This design was run with a modified .lib file in place of the original IHP SG13G2 PDK's. Gate delays, capacitances and power were changed (see the excerpt below), so these are not the results of the original IHP SG13G2. The PDK's .lef, .gds and wire RC files are unchanged.

**config.mk**
```make
export PLATFORM = ihp-sg13g2
export DESIGN_NAME = grf
export DESIGN_NICKNAME = d
export VERILOG_FILES = /design/src/rtl/grf.sv
export SDC_FILE = /design/constraint.sdc
export NUM_CORES = 2
export LEC_CHECK = 0
export BUFFER_PORTS_ARGS = -buffer_cell sg13g2_buf_2
export CORE_ASPECT_RATIO = 1.1
export CORE_MARGIN = 20
export CORE_UTILIZATION = 42
export CTS_CLUSTER_DIAMETER = 60
export DETAILED_ROUTE_END_ITERATION = 8
export LIB_FILES = /design/modified/sg13g2_stdcell_typ_1p20V_25C.lib
export PLACE_DENSITY = 0.65
export SLEW_MARGIN = 20
export SYNTH_ARGS = -nofsm -noshare
export SYNTH_HDL_FRONTEND = slang
export SYNTH_SLANG_ARGS = --single-unit
```
**constraint.sdc**
```tcl
create_clock -name clk -period 1.2 [get_ports clk]
set_input_delay 0.06 -clock clk [delete_from_list [all_inputs] [get_ports clk]]
set_output_delay 0.06 -clock clk [all_outputs]
set_load 0.02 [all_outputs]
```
**src/rtl/grf.sv**
```systemverilog
// 32 x 32-bit MIPS general register file: two combinational read ports, one clocked write port,
// writeback trace and saturating committed-write counter. Define GRF_BYPASS_EN for write-through forwarding.
module grf #(
  parameter int NREG = 32,
  parameter int DW   = 32,
  parameter int CNTW = 16
) (
  input  logic            clk,
  input  logic            reset,
  input  logic            WE,
  input  logic [4:0]      A1,
  input  logic [4:0]      A2,
  input  logic [4:0]      A3,
  input  logic [DW-1:0]   WD,
  input  logic [31:0]     PC,
  output logic [DW-1:0]   RD1,
  output logic [DW-1:0]   RD2,
  output logic [CNTW-1:0] wr_cnt
);

  logic [DW-1:0]   r_q [NREG];
  logic [DW-1:0]   r_d [NREG];
  logic [NREG-1:0] wsel;
  logic [CNTW-1:0] cnt_q;
  logic [CNTW-1:0] cnt_d;
  logic            we_clean;
  logic            commit;

  // An unknown WE falls through to the else branch, so X never writes.
  always_comb begin
    we_clean = 1'b0;
    if (WE) we_clean = 1'b1;
  end

  always_comb commit = we_clean && (A3 != 5'd0);

  for (genvar gi = 0; gi < NREG; gi++) begin : g_wsel
    localparam logic [4:0] IDX = 5'(gi);
    if (gi == 0) begin : g_zero
      assign wsel[gi] = 1'b0;
    end else begin : g_reg
      assign wsel[gi] = commit && (A3 == IDX);
    end
  end

  always_comb begin
    for (int i = 0; i < NREG; i++) begin
      r_d[i] = wsel[i] ? WD : r_q[i];
    end
  end

  always_ff @(posedge clk) begin
    if (reset) begin
      for (int i = 0; i < NREG; i++) r_q[i] <= '0;
    end else begin
      for (int i = 0; i < NREG; i++) r_q[i] <= r_d[i];
    end
  end

  // Counter holds at all-ones; the write itself still commits.
  always_comb begin
    cnt_d = cnt_q;
    if (commit && (cnt_q != {CNTW{1'b1}})) cnt_d = cnt_q + CNTW'(1);
  end

  always_ff @(posedge clk) begin
    if (reset) cnt_q <= '0;
    else       cnt_q <= cnt_d;
  end

  assign wr_cnt = cnt_q;

  always_comb begin
    RD1 = (A1 == 5'd0) ? '0 : r_q[A1];
    RD2 = (A2 == 5'd0) ? '0 : r_q[A2];
`ifdef GRF_BYPASS_EN
    if (we_clean && !reset && (A3 != 5'd0) && (A3 == A1)) RD1 = WD;
    if (we_clean && !reset && (A3 != 5'd0) && (A3 == A2)) RD2 = WD;
`endif
  end

`ifndef SYNTHESIS
  // Trace stays line-comparable with the course reference output, including writes to $0.
  always_ff @(posedge clk) begin
    if (!reset && we_clean) $display("@%h: $%d <= %h", PC, A3, WD);
    if (!reset && $isunknown(WE)) $display("grf: warning, WE unknown at PC %h, write suppressed", PC);
  end
`endif

endmodule

```
**ihp-sg13g2_excerpts/config.mk**
```make
# From ihp-sg13g2/config.mk (excerpt)
# The design's config.mk overrides what is set with ?=.
export DONT_USE_CELLS += \
sg13g2_lgcp_1 \
sg13g2_sighold \
sg13g2_slgcp_1 \
sg13g2_dfrbp_2
export IO_PLACER_V ?= Metal2
export IO_PLACER_H ?= Metal3
export MIN_ROUTING_LAYER    ?= Metal2
export MAX_ROUTING_LAYER    ?= Metal5
```
**ihp-sg13g2_excerpts/tech.lef**
```lef
# From ihp-sg13g2/lef/sg13g2_tech.lef (excerpt)
LAYER Metal1
  TYPE ROUTING ;
  DIRECTION HORIZONTAL ;
  PITCH 0.42 ;
  WIDTH 0.16 ;
END Metal1
LAYER Metal2
  TYPE ROUTING ;
  DIRECTION VERTICAL ;
  PITCH 0.48 ;
  WIDTH 0.20 ;
END Metal2
LAYER Metal3
  TYPE ROUTING ;
  DIRECTION HORIZONTAL ;
  PITCH 0.42 ;
  WIDTH 0.20 ;
END Metal3
LAYER Metal4
  TYPE ROUTING ;
  DIRECTION VERTICAL ;
  PITCH 0.48 ;
  WIDTH 0.20 ;
END Metal4
LAYER Metal5
  TYPE ROUTING ;
  DIRECTION HORIZONTAL ;
  PITCH 0.42 ;
  WIDTH 0.20 ;
END Metal5
# From ihp-sg13g2/lef/sg13g2_stdcell.lef (excerpt)
SITE CoreSite
  CLASS CORE ;
  SIZE 0.48 BY 3.78 ;
END CoreSite
```
**ihp-sg13g2_excerpts/setRC.tcl**
```tcl
# From ihp-sg13g2/setRC.tcl (excerpt)
# Resistance in kohm and capacitance in pF, per um of wire. Final timing uses extracted values instead.
set_layer_rc -layer Metal2 -resistance 2.53519E-03 -capacitance 1.69121E-04
set_layer_rc -layer Metal3 -resistance 1.54329E-03 -capacitance 1.82832E-04
set_layer_rc -layer Metal4 -resistance 6.31424E-04 -capacitance 1.66454E-04
set_layer_rc -layer Metal5 -resistance 6.84051E-04 -capacitance 8.57431E-05
set_wire_rc -signal -resistance 2.07259E-03 -capacitance 1.73072E-04
set_wire_rc -clock -resistance 2.48603E-03 -capacitance 1.44812E-04
```
**ihp-sg13g2_excerpts/modified/cells.lib**
```liberty
/* Modified .lib (not the original IHP SG13G2 values) */
/* Excerpt of the modified library that the flow read. Cells: for some kinds of gate, the type with
   the most instances after synthesis. Some cells of the worst setup path after synthesis are
   included. Delay tables are given for some arcs of that path, cut to the rows and columns near its
   slews and loads. Where several tables fit an arc's edges, the slowest sets its delay; tables that
   set no delay on this path are left out. Further tables are examples, with their first few index
   points only. Everything else is left out. */
/* /design/modified/sg13g2_stdcell_typ_1p20V_25C.lib (modified) */
library (sg13g2_stdcell_typ_1p20V_25C) {
  delay_model : table_lookup;
  capacitive_load_unit (1,pf);
  leakage_power_unit : "1pW";
  time_unit : "1ns";
  voltage_unit : "1V";
  nom_voltage : 1.2;
  power_lut_template (POWER_7x7ds1) {
    variable_1 : input_transition_time;
    variable_2 : total_output_net_capacitance;
  }
  lu_table_template (TIMING_DELAY_7x7ds1) {
    variable_1 : input_net_transition;
    variable_2 : total_output_net_capacitance;
  }
  power_lut_template (passive_POWER_7x1ds1) {
    variable_1 : input_transition_time;
  }
  cell (sg13g2_a21oi_1) {
    area : 9.072;
    cell_leakage_power : 42.3565;
    pin (Y) {
      direction : "output";
      function : "!((A1*A2)+B1)";
      max_capacitance : 0.3;
    }
    pin (A1) {
      direction : "input";
      capacitance : 0.00325503;
      rise_capacitance : 0.00322479;
      fall_capacitance : 0.00328527;
    }
    pin (A2) {
      direction : "input";
      capacitance : 0.00329345;
      rise_capacitance : 0.00334349;
      fall_capacitance : 0.00324341;
    }
    pin (B1) {
      direction : "input";
      capacitance : 0.00310855;
      rise_capacitance : 0.0031847;
      fall_capacitance : 0.00303241;
    }
  }
  cell (sg13g2_a22oi_1) {
    area : 10.8486;
    pin (Y) {
      direction : "output";
      function : "!((A1*A2)+(B1*B2))";
      max_capacitance : 0.3;
      timing () {
        related_pin : "A2";
        timing_sense : negative_unate;
        timing_type : combinational;
        when : "(A1 * B1)";
        cell_rise (TIMING_DELAY_7x7ds1) {
          index_1 ("0.0186, 0.0966, 0.174");
          index_2 ("0.001, 0.0234");
          values ( \
            "0.0552523, 0.172953", \
            "0.0822935, 0.203356", \
            "0.0992214, 0.228877" \
          );
        }
      }
    }
    pin (A1) {
      direction : "input";
      capacitance : 0.0033519;
      rise_capacitance : 0.00332702;
      fall_capacitance : 0.00337678;
    }
    pin (A2) {
      direction : "input";
      capacitance : 0.00334335;
      rise_capacitance : 0.00339882;
      fall_capacitance : 0.00328788;
    }
    pin (B1) {
      direction : "input";
      capacitance : 0.0032809;
      rise_capacitance : 0.00342905;
      fall_capacitance : 0.00313276;
    }
    pin (B2) {
      direction : "input";
      capacitance : 0.00325662;
      rise_capacitance : 0.00332509;
      fall_capacitance : 0.00318816;
    }
  }
  cell (sg13g2_and2_1) {
    area : 9.072;
    cell_leakage_power : 64.6767;
    pin (X) {
      direction : "output";
      function : "(A*B)";
      max_capacitance : 0.3;
      timing () {
        related_pin : "A";
        timing_sense : positive_unate;
        timing_type : combinational;
        cell_rise (TIMING_DELAY_7x7ds1) {
          index_1 ("0.0186, 0.0966");
          index_2 ("0.001, 0.0234");
          values ( \
            "0.053701, 0.109416", \
            "0.0797746, 0.136278" \
          );
        }
      }
    }
    pin (A) {
      direction : "input";
      capacitance : 0.00348331;
      rise_capacitance : 0.00348579;
      fall_capacitance : 0.00348081;
    }
    pin (B) {
      direction : "input";
      capacitance : 0.00347448;
      rise_capacitance : 0.00354762;
      fall_capacitance : 0.00340135;
    }
  }
  cell (sg13g2_buf_1) {
    area : 7.2576;
    cell_leakage_power : 41.9205;
    pin (X) {
      direction : "output";
      function : "A";
      max_capacitance : 0.3;
      timing () {
        related_pin : "A";
        timing_sense : positive_unate;
        timing_type : combinational;
        cell_rise (TIMING_DELAY_7x7ds1) {
          index_1 ("0.0186, 0.0966");
          index_2 ("0.001, 0.0234");
          values ( \
            "0.0407547, 0.0945583", \
            "0.0680389, 0.122367" \
          );
        }
      }
    }
    pin (A) {
      direction : "input";
      capacitance : 0.00235393;
      rise_capacitance : 0.00238444;
      fall_capacitance : 0.00232341;
    }
  }
  cell (sg13g2_buf_2) {
    area : 9.072;
    pin (X) {
      direction : "output";
      function : "A";
      max_capacitance : 0.6;
      timing () {
        related_pin : "A";
        timing_sense : positive_unate;
        timing_type : combinational;
        cell_rise (TIMING_DELAY_7x7ds1) {
          index_1 ("0.0186, 0.0966, 0.174");
          index_2 ("0.078, 0.1296, 0.216, 0.36");
          values ( \
            "0.139373, 0.198373, 0.297098, 0.461031", \
            "0.170921, 0.22988, 0.328415, 0.492986", \
            "0.192055, 0.251086, 0.349656, 0.513944" \
          );
        }
      }
    }
    pin (A) {
      direction : "input";
      capacitance : 0.00272403;
      rise_capacitance : 0.00276952;
      fall_capacitance : 0.00267854;
    }
  }
  cell (sg13g2_buf_4) {
    area : 14.5152;
    pin (X) {
      direction : "output";
      function : "A";
      max_capacitance : 1.2;
      timing () {
        related_pin : "A";
        timing_sense : positive_unate;
        timing_type : combinational;
        cell_rise (TIMING_DELAY_7x7ds1) {
          index_1 ("0.0186, 0.0966");
          index_2 ("0.001, 0.0936, 0.156");
          values ( \
            "0.0581074, 0.120107, 0.156205", \
            "0.0923008, 0.15527, 0.191181" \
          );
        }
      }
    }
    pin (A) {
      direction : "input";
      capacitance : 0.00385024;
      rise_capacitance : 0.00401357;
      fall_capacitance : 0.00368691;
    }
  }
  cell (sg13g2_dfrbpq_1) {
    area : 48.9888;
    cell_leakage_power : 193.996;
    pin (Q) {
      direction : "output";
      function : "IQ";
      max_capacitance : 0.3;
      timing () {
        related_pin : "CLK";
        timing_sense : non_unate;
        timing_type : rising_edge;
        cell_rise (TIMING_DELAY_7x7ds1) {
          index_1 ("0.0186, 0.0966, 0.174");
          index_2 ("0.001, 0.0234");
          values ( \
            "0.15006, 0.212694", \
            "0.186128, 0.249314", \
            "0.21077, 0.27384" \
          );
        }
      }
    }
    pin (CLK) {
      direction : "input";
      capacitance : 0.00290816;
      rise_capacitance : 0.00311782;
      fall_capacitance : 0.00266357;
      internal_power () {
        rise_power (passive_POWER_7x1ds1) {
          index_1 ("0.0186, 0.0966");
          values ( \
            "0.00574434, 0.00554346" \
          );
        }
      }
    }
    pin (D) {
      direction : "input";
      capacitance : 0.0014906;
      rise_capacitance : 0.00148001;
      fall_capacitance : 0.00150121;
    }
    pin (RESET_B) {
      direction : "input";
      capacitance : 0.00534099;
      rise_capacitance : 0.00535142;
      fall_capacitance : 0.0053323;
    }
    ff (IQ,IQN) {
      clear : "RESET_B'";
      clocked_on : "CLK";
      next_state : "D";
    }
  }
  cell (sg13g2_inv_1) {
    area : 5.4432;
    cell_leakage_power : 45.9923;
    pin (Y) {
      direction : "output";
      function : "!(A)";
      max_capacitance : 0.3;
      timing () {
        related_pin : "A";
        timing_sense : negative_unate;
        timing_type : combinational;
        cell_rise (TIMING_DELAY_7x7ds1) {
          index_1 ("0.0186, 0.0966");
          index_2 ("0.001, 0.0234, 0.039");
          values ( \
            "0.0250889, 0.103574, 0.156327", \
            "0.0485967, 0.155402, 0.210257" \
          );
        }
      }
    }
    pin (A) {
      direction : "input";
      capacitance : 0.00441587;
      rise_capacitance : 0.00449557;
      fall_capacitance : 0.00433619;
    }
  }
  cell (sg13g2_mux2_1) {
    area : 18.144;
    pin (X) {
      direction : "output";
      function : "(!S*A0)+(S*A1)";
      max_capacitance : 0.3;
      timing () {
        related_pin : "A1";
        timing_sense : positive_unate;
        timing_type : combinational;
        cell_fall (TIMING_DELAY_7x7ds1) {
          index_1 ("0.0186, 0.0966, 0.174");
          index_2 ("0.001, 0.0234, 0.039");
          values ( \
            "0.089234, 0.158027, 0.192542", \
            "0.118381, 0.188082, 0.222777", \
            "0.140483, 0.212139, 0.247087" \
          );
        }
      }
    }
    pin (A0) {
      direction : "input";
      capacitance : 0.00414302;
      rise_capacitance : 0.00420628;
      fall_capacitance : 0.00407974;
    }
    pin (A1) {
      direction : "input";
      capacitance : 0.00429807;
      rise_capacitance : 0.00436108;
      fall_capacitance : 0.00423506;
    }
    pin (S) {
      direction : "input";
      capacitance : 0.00752496;
      rise_capacitance : 0.00759392;
      fall_capacitance : 0.007456;
    }
  }
  cell (sg13g2_mux4_1) {
    area : 38.1024;
    cell_leakage_power : 274.335;
    pin (X) {
      direction : "output";
      function : "(A0*(!S0*!S1))+(A1*(S0*!S1))+(A2*(!S0*S1))+(A3*(S0*S1))";
      max_capacitance : 0.3;
      timing () {
        related_pin : "S0";
        timing_sense : negative_unate;
        timing_type : combinational;
        when : "(A2 * !A3 * S1)";
        cell_fall (TIMING_DELAY_7x7ds1) {
          index_1 ("0.174, 0.3294, 0.6408");
          index_2 ("0.001, 0.0234");
          values ( \
            "0.23891, 0.313168", \
            "0.2731, 0.347182", \
            "0.324179, 0.398508" \
          );
        }
      }
      internal_power () {
        related_pin : "S1";
        rise_power (POWER_7x7ds1) {
          index_1 ("0.0186, 0.0966");
          index_2 ("0.001, 0.0234");
          values ( \
            "0.006321, 0.00657532", \
            "0.00657039, 0.00687843" \
          );
        }
      }
    }
    pin (A0) {
      direction : "input";
      capacitance : 0.00414578;
      rise_capacitance : 0.00421056;
      fall_capacitance : 0.00408099;
    }
    pin (A1) {
      direction : "input";
      capacitance : 0.00411201;
      rise_capacitance : 0.00417282;
      fall_capacitance : 0.00405122;
    }
    pin (A2) {
      direction : "input";
      capacitance : 0.00414376;
      rise_capacitance : 0.00420597;
      fall_capacitance : 0.00408156;
    }
    pin (A3) {
      direction : "input";
      capacitance : 0.00423579;
      rise_capacitance : 0.00429625;
      fall_capacitance : 0.00417531;
    }
    pin (S0) {
      direction : "input";
      capacitance : 0.0122907;
      rise_capacitance : 0.0146477;
      fall_capacitance : 0.00993368;
    }
    pin (S1) {
      direction : "input";
      capacitance : 0.00747689;
      rise_capacitance : 0.00755922;
      fall_capacitance : 0.00739457;
    }
  }
  cell (sg13g2_nand2_1) {
    area : 7.2576;
    cell_leakage_power : 43.8726;
    pin (Y) {
      direction : "output";
      function : "!(A*B)";
      max_capacitance : 0.3;
      timing () {
        related_pin : "A";
        timing_sense : negative_unate;
        timing_type : combinational;
        cell_fall (TIMING_DELAY_7x7ds1) {
          index_1 ("0.0186, 0.0966, 0.174");
          index_2 ("0.001, 0.0234, 0.039");
          values ( \
            "0.0277374, 0.114211, 0.172852", \
            "0.0486967, 0.152351, 0.211763", \
            "0.0605109, 0.185102, 0.248575" \
          );
        }
      }
      internal_power () {
        related_pin : "B";
        rise_power (POWER_7x7ds1) {
          index_1 ("0.0186, 0.0966, 0.174");
          index_2 ("0.001, 0.0234");
          values ( \
            "0.0010358, 0.00111414", \
            "0.000954796, 0.00104186", \
            "0.00101657, 0.00100911" \
          );
        }
      }
    }
    pin (A) {
      direction : "input";
      capacitance : 0.00406916;
      rise_capacitance : 0.00412797;
      fall_capacitance : 0.00401035;
    }
    pin (B) {
      direction : "input";
      capacitance : 0.00419915;
      rise_capacitance : 0.0043654;
      fall_capacitance : 0.00403288;
    }
  }
  cell (sg13g2_nor2_1) {
    area : 7.2576;
    cell_leakage_power : 38.974;
    pin (Y) {
      direction : "output";
      function : "!(A+B)";
      max_capacitance : 0.3;
      timing () {
        related_pin : "A";
        timing_sense : negative_unate;
        timing_type : combinational;
        cell_rise (TIMING_DELAY_7x7ds1) {
          index_1 ("0.0186, 0.0966, 0.174");
          index_2 ("0.001, 0.0234");
          values ( \
            "0.0415284, 0.171188", \
            "0.0649545, 0.202", \
            "0.0776833, 0.228884" \
          );
        }
      }
    }
    pin (A) {
      direction : "input";
      capacitance : 0.0040137;
      rise_capacitance : 0.00397608;
      fall_capacitance : 0.00405132;
    }
    pin (B) {
      direction : "input";
      capacitance : 0.00385316;
      rise_capacitance : 0.00395046;
      fall_capacitance : 0.00375585;
    }
  }
  cell (sg13g2_o21ai_1) {
    area : 9.072;
    cell_leakage_power : 48.1232;
    pin (Y) {
      direction : "output";
      function : "!((A1+A2)*B1)";
      max_capacitance : 0.3;
      timing () {
        related_pin : "A1";
        timing_sense : negative_unate;
        timing_type : combinational;
        cell_rise (TIMING_DELAY_7x7ds1) {
          index_1 ("0.0186, 0.0966");
          index_2 ("0.001, 0.0234");
          values ( \
            "0.0621626, 0.207973", \
            "0.0886739, 0.23811" \
          );
        }
      }
    }
    pin (A1) {
      direction : "input";
      capacitance : 0.00448416;
      rise_capacitance : 0.00460736;
      fall_capacitance : 0.00436096;
    }
    pin (A2) {
      direction : "input";
      capacitance : 0.004443;
      rise_capacitance : 0.00469163;
      fall_capacitance : 0.00419437;
    }
    pin (B1) {
      direction : "input";
      capacitance : 0.00426881;
      rise_capacitance : 0.00438849;
      fall_capacitance : 0.00414912;
    }
  }
  cell (sg13g2_or2_1) {
    area : 9.072;
    cell_leakage_power : 75.8307;
    pin (X) {
      direction : "output";
      function : "(A+B)";
      max_capacitance : 0.3;
      timing () {
        related_pin : "A";
        timing_sense : positive_unate;
        timing_type : combinational;
        cell_rise (TIMING_DELAY_7x7ds1) {
          index_1 ("0.0186, 0.0966, 0.174");
          index_2 ("0.001, 0.0234, 0.039");
          values ( \
            "0.0518574, 0.112554, 0.152512", \
            "0.086048, 0.147226, 0.187233", \
            "0.108097, 0.170075, 0.210044" \
          );
        }
      }
    }
    pin (A) {
      direction : "input";
      capacitance : 0.00372781;
      rise_capacitance : 0.00371354;
      fall_capacitance : 0.00374207;
    }
    pin (B) {
      direction : "input";
      capacitance : 0.00346865;
      rise_capacitance : 0.00354693;
      fall_capacitance : 0.00339036;
    }
  }
  cell (sg13g2_tiehi) {
    area : 7.2576;
    cell_leakage_power : 23.8071;
    pin (L_HI) {
      direction : "output";
      function : "1";
    }
  }
  cell (sg13g2_xnor2_1) {
    area : 14.5152;
    cell_leakage_power : 126.599;
    pin (Y) {
      direction : "output";
      function : "!(A^B)";
      max_capacitance : 0.3;
      timing () {
        related_pin : "A";
        timing_sense : non_unate;
        timing_type : combinational;
        cell_rise (TIMING_DELAY_7x7ds1) {
          index_1 ("0.0186, 0.0966, 0.174");
          index_2 ("0.001, 0.0234, 0.039");
          values ( \
            "0.0369893, 0.126762, 0.187916", \
            "0.0557177, 0.148636, 0.210038", \
            "0.0673521, 0.16753, 0.229461" \
          );
        }
      }
    }
    pin (A) {
      direction : "input";
      capacitance : 0.00612775;
      rise_capacitance : 0.00616393;
      fall_capacitance : 0.00609157;
    }
    pin (B) {
      direction : "input";
      capacitance : 0.00554626;
      rise_capacitance : 0.00556947;
      fall_capacitance : 0.00552304;
    }
  }
}
```
# results with the modified .lib
# Yosys cells after proc, flatten, opt, wreduce, memory -nomap -nowiden
# Memories as Yosys holds them, arrays and structs flattened.
# Cells that the tools add are included.
dict set report totals {
  ram_bits 1024
  input_bits 82
  elab_cells 236
  reg_bits 16
  memories 1
  output_inout_bits 80
}
dict set report op_classes {
  n_eq_ne 64
  add_sub_neg 1
  n_mux 69
  reduce_logical 68
  bitwise_logic 32
}
# memory depth width read_ports rd_clocked_by_memory_dff wr line_no
set mem_list {}
lappend mem_list {r_q 32 32 2 0 32 21} ;# logic [DW-1:0] r_q [NREG];
# cell count
set op_table {}
lappend op_table {{32-bit 2-to-1 mux} 65}
lappend op_table {{5-bit equality test, second input constant} 16}
lappend op_table {{2-bit AND reduction} 32}
lappend op_table {{5-bit by 4-bit equality test with 1-bit output, second input constant} 8}
lappend op_table {{1-bit logical AND} 33}
lappend op_table {{1-bit OR} 32}
lappend op_table {{1-bit inequality test, second input constant} 31}
lappend op_table {{5-bit by 3-bit equality test with 1-bit output, second input constant} 4}
lappend op_table {{16-bit by 1-bit adder with 16-bit output, second input constant} 1}
lappend op_table {{16-bit inequality test, second input constant} 1}
lappend op_table {{5-bit by 2-bit equality test with 1-bit output, second input constant} 2}
lappend op_table {{5-bit logical NOT} 2}
lappend op_table {{5-bit by 1-bit equality test with 1-bit output, second input constant} 1}
lappend op_table {{5-bit nonzero test} 1}
lappend op_table {{1-bit 2-to-1 mux} 4}
lappend op_table {{0-bit inequality test} 1}

# Longest topological paths before layout
dict set report logic_depth {
  word_depth 6
  ltp_mapped 10
  ltp_nobuf 5
}

# Worst setup path after synthesis
# OpenSTA, ideal clock, no wires.
dict set report synth_path {
  path_type {input port to output port}
  start {input A2[2]}
  end {output RD2[17]}
  path_buffers 4
  setup_slack_ns 0.034
  cell_stages 8
  t_required_ns 1.140
  t_arrival_ns 1.106
  path_cell_list {buf_1 -> buf_4 -> buf_4 -> buf_2 -> mux4_1 -> mux2_1 -> a22oi_1 -> nand2_1}
}
dict set report synth_between {
  elab_chain_len 2
  word_cells_on_any_way 3
  cone_classes {mux (1); reduce/logical (1); memory (1)}
}
# item line_no
set synth_rtl {}
lappend synth_rtl {{start: declaration} 12} ;# input logic [4:0] A2,
lappend synth_rtl {{memory 32 x 32 bit / 5-bit logical NOT (equally long branches)} n/a}
lappend synth_rtl {{32-bit 2-to-1 mux *} 75} ;# RD2 = (A2 == 5'd0) ? '0 : r_q[A2];
lappend synth_rtl {{end: declaration} 17} ;# output logic [DW-1:0] RD2,
# Mark *: on every way between the ends. The rest lies on a longest branch, timed or not.

# Use of the excerpt's cells after synthesis
# cell_type count total_area_um2
set synth_cell_usage {}
lappend synth_cell_usage {nand2_1 1540 11176.7}
lappend synth_cell_usage {dfrbpq_1 1008 49380.7}
lappend synth_cell_usage {o21ai_1 620 5624.6}
lappend synth_cell_usage {a21oi_1 479 4345.5}
lappend synth_cell_usage {mux4_1 455 17336.6}
lappend synth_cell_usage {buf_1 313 2271.6}
lappend synth_cell_usage {buf_2 233 2113.8}
lappend synth_cell_usage {mux2_1 204 3701.4}
lappend synth_cell_usage {nor2_1 115 834.6}
lappend synth_cell_usage {buf_4 102 1480.6}
lappend synth_cell_usage {a22oi_1 78 846.2}
lappend synth_cell_usage {inv_1 16 87.1}
lappend synth_cell_usage {or2_1 15 136.1}
lappend synth_cell_usage {and2_1 7 63.5}
lappend synth_cell_usage {xnor2_1 2 29.0}
lappend synth_cell_usage {tiehi 1 7.3}
lappend synth_cell_usage {{other types (18)} 820 8832.5}
lappend synth_cell_usage {{all cells} 6008 108267.7}

# Worst setup path after synthesis, arc by arc
# OpenSTA, ideal clock, no wires.
dict set report synth_path_start {
  path_type {input port to output port}
  port_arrival_ns 0.0600
}
# cell_type arc edge_in_out in_slew_ns output_load_pF arc_delay_ns t_out_ns
set synth_arcs {}
lappend synth_arcs {buf_1 {A to X} {rise to rise} 0.0000 0.0068 0.0481 0.1081}
lappend synth_arcs {buf_4 {A to X} {rise to rise} 0.0305 0.0320 0.0841 0.1922}
lappend synth_arcs {buf_4 {A to X} {rise to rise} 0.0401 0.0813 0.1215 0.3137}
lappend synth_arcs {buf_2 {A to X} {rise to rise} 0.0784 0.1318 0.2251 0.5388}
lappend synth_arcs {mux4_1 {S0 to X} {rise to fall} 0.2262 0.0042 0.2611 0.7999}
lappend synth_arcs {mux2_1 {A1 to X} {fall to fall} 0.0418 0.0033 0.1049 0.9048}
lappend synth_arcs {a22oi_1 {A2 to Y} {fall to rise} 0.0336 0.0041 0.0770 0.9818}
lappend synth_arcs {nand2_1 {A to Y} {rise to fall} 0.0700 0.0200 0.1245 1.1063}
dict set report synth_capture {
  t_arrival_ns 1.1063
  t_required_ns 1.1400
  setup_slack_ns 0.0337
}

# results with the modified .lib
==> out/qor.yml <==
setup_violations: 62
status: "finished, violations left"
synth_warnings: 1
yosysUniqueCellTypes: 34
grt_use_total: 0.131
critical-path-slowest-cell: "nor3_1"
ant_nets: 0
die-area_um2: 300000
cp_num_buf_inv: 2
drv_fanout: 1
max_stage_delay_ns: 0.23
syn_inst: 6008
syn_area_um2: 108000
yosys.area.top_type_share: 0.456
cp.depth: 6
firstDrtPassIters: 6
synthFlopType: "dfrbpq_1"
ir_worst_vdd_uv: 45700
wl_mm: 314
first_global_vias: 51200
clkSinkCount: 1008
synth-seq-cells: 1008
slew-limit-headroom: 0.863
startpoint_type: "flip-flop"
core.rowCount: 140
r2r_cells: 5
htree_levels: 5
fin_ws_ns: -0.221
place_congestion: 0.506
place_area_um2: 126000
path_clk_slew_ns: 0.02
crit_required_ns: 1.14
finalSetupTns_ns: -5.89
violations: "max-fanout violations, negative setup slack"
insertion_delay_ns: 0.34
fin_crit_ns: 1.42
drtIter0Drc: 4310
maxCapViolCount: 0
rsz0062_at_grt: "yes"
cp_max_fo: 3
cts_buffers: 190
fill_cells: 13500
hold_class: "in2reg"
synth.largest_area_cell: "dfrbpq_1"
fp.dieH_um: 573
syn2layout_area_growth_pct: 28.6
tightestPinTransition_ns: 0.344
clockBufferDepth: 4
post_drt_wl_per_cell_um: 38.4
fmax_mhz: 704
finish.instance_area_um2: 139000
fin_crit_sh: 1.18
drc: 0
cts_tree: "built"
dieWidth_um: 524
drive_above_1_share: 0.205
tap_cells: 0
cts_root_buffer: "buf_16"
fin_nets: 8207
cp_cell_sequence: "mux4_1 -> nor2_1 -> nor3_1 -> a221oi_1 -> inv_2 -> buf_8"
core-area_um2: 256000
leakage_nw: 3440
synth-seq-area-share: 0.456
vias_per_cell: 6.54
grt_start_max_net_pins: 17
power_density_nw_per_um2: 448
io_buffers: 129
arrival_ns: 1.36
clock_skew_ns: 0.00223
overflow: 0
pin_count: 162
path_delay_family: "simple AND/OR/NAND/NOR gates"
end_kind: "output port"
syn_area_per_cell_um2: 18.0
hold_violations: 0
via_count: 53600
crit_type: "reg2out"
grt_pass1_wl_mm: 442
start_util: 0.423
hpwlAfterDp_mm: 242
slew_violations: 0
antenna_found_initial: 5
min_path_cells: 5
ys_top_cells_by_area: "dfrbpq_1 (46%), mux4_1 (16%), nand2_1 (10%), o21ai_1 (5.2%), nand2b_1 (4.9%)"
==> final timing paths <==
check	from	endpoint	slack, ns
worst max-delay path	r_q[17][6]	RD2[6]	-0.22
worst min-delay path	A3[2]	r_q[17][10]	0.1
worst max register to register	wr_cnt[2]	wr_cnt[9]	0.08
worst min register to register	r_q[27][24]	r_q[27][24]	0.30
==> synth_stat cells (3+ instances only) <==
library cell,number
inv_1,16
nand3_1,10
nand3b_1,4
buf_2,233
and2_1,7
and4_1,5
nor2_1,115
a22oi_1,78
or2_1,15
nand2b_1,581
nand2_1,1540
buf_4,102
nor4_1,17
nor2b_1,22
buf_8,62
mux4_1,455
o21ai_1,620
a221oi_1,62
nor3_1,29
mux2_1,204
nand4_1,8
a21oi_1,479
buf_1,313
and3_1,3
dfrbpq_1,1008
a21o_1,5
or3_1,5
==> worst min-delay path, cell delays in order <==
cell and delay [ns]:
buf_2 0.09, nor4_1 0.07, buf_2 0.10, nand2_1 0.05, o21ai_1 0.04
==> state kept, by name, indices dropped and copies added (netlist names) <==
name and cells:
r_q 992, wr_cnt 16
==> power breakdown <==
| group | total [mW] | internal (mW) | switching (mW) |
|---|---|---|---|
| clock network | 31.8 | 19.3 | 12.5 |
| registers | 24.1 | 23.9 | 0.162 |
| logic | 6.46 | 2.73 | 3.73 |
| total | 62.3 | 45.9 | 16.4 |
==> cell families after synthesis <==
kind of cell / synth area share
other cells: 0.0000670
mux: 0.194
flops: 0.456
buf+inv: 0.0686
compound gates: 0.109
simple gates: 0.172
xor+xnor: 0.000268
==> timing repair <==
item,in CTS,in global routing
endpoints found under the setup margin,64,68
hold buffers,32,0
cloned,0,0
endpoints found under the hold margin,526,0
setup buffers,109,47
pin swaps,119,104
resized for setup,530,108
==> layout make-up <==
type	instances	area, um^2	area share
Clock inverter	16	114	0.000821
Clock buffer	241	9790	0.0703
Sequential cell	1008	50200	0.360
Timing Repair Buffer	1628	19800	0.142
Multi-Input combinational cell	4271	51900	0.373
Antenna cell	2	10.9	0.0000782
Inverter	18	103	0.000743
Tie cell	1008	7320	0.0525
==> layer usage <==
| layer | vias to the layer above | wire length (um) | global-route usage |
|---|---|---|---|
| Metal5 | - | 336 | 0.000214 |
| Metal1 | 25500 | - | - |
| Metal3 | 2393 | 139000 | 0.211 |
| Metal2 | 25700 | 155000 | 0.315 |
| Metal4 | 27 | 20500 | 0.00841 |
==> layout by cell type (no fill, tap or decap), types with 8 or more instances in the layout <==
| cell type | synthesis | layout |
|---|---|---|
| nand2_1 | 1540 | 1501 |
| tiehi | 1 | 1008 |
| buf_1 | 313 | 704 |
| o21ai_1 | 620 | 620 |
| nand2b_1 | 581 | 581 |
| dfrbpq_1 | 1008 | 569 |
| a21oi_1 | 479 | 470 |
| mux4_1 | 455 | 455 |
| dfrbpq_2 | 0 | 439 |
| buf_2 | 233 | 396 |
| buf_8 | 62 | 370 |
| buf_16 | 0 | 205 |
| mux2_1 | 204 | 194 |
| buf_4 | 102 | 162 |
| nor2_1 | 115 | 99 |
| a22oi_1 | 78 | 78 |
| a221oi_1 | 62 | 62 |
| nand2_2 | 0 | 39 |
| dlygate4sd3_1 | 0 | 32 |
| inv_1 | 16 | 26 |
| nor3_1 | 29 | 22 |
| nor2b_1 | 22 | 19 |
| nor2_2 | 2 | 18 |
| or2_1 | 15 | 15 |
| nor4_2 | 1 | 11 |
| mux2_2 | 0 | 10 |
| a21oi_2 | 1 | 10 |
| nand3_1 | 10 | 10 |
| nand4_1 | 8 | 8 |
==> stage by stage <==
step | power, mW | instances | utilization | hold slack (ns) | setup slack (ns)
final | 62.3 | 8192 | 0.544 | 0.0956 | -0.221
after global routing | 63.9 | 8192 | 0.544 | 0.0122 | -0.438
after CTS | 62.0 | 8145 | 0.541 | 0.0250 | -0.327
after detailed placement | 30.3 | 7755 | 0.491 | 0.254 | -0.368
after floorplan | 28.2 | 7015 | - | 0.227 | 0.0337
after global placement | 30.2 | 7755 | 0.491 | 0.249 | -0.372
(Power assumes the default switching activity.)
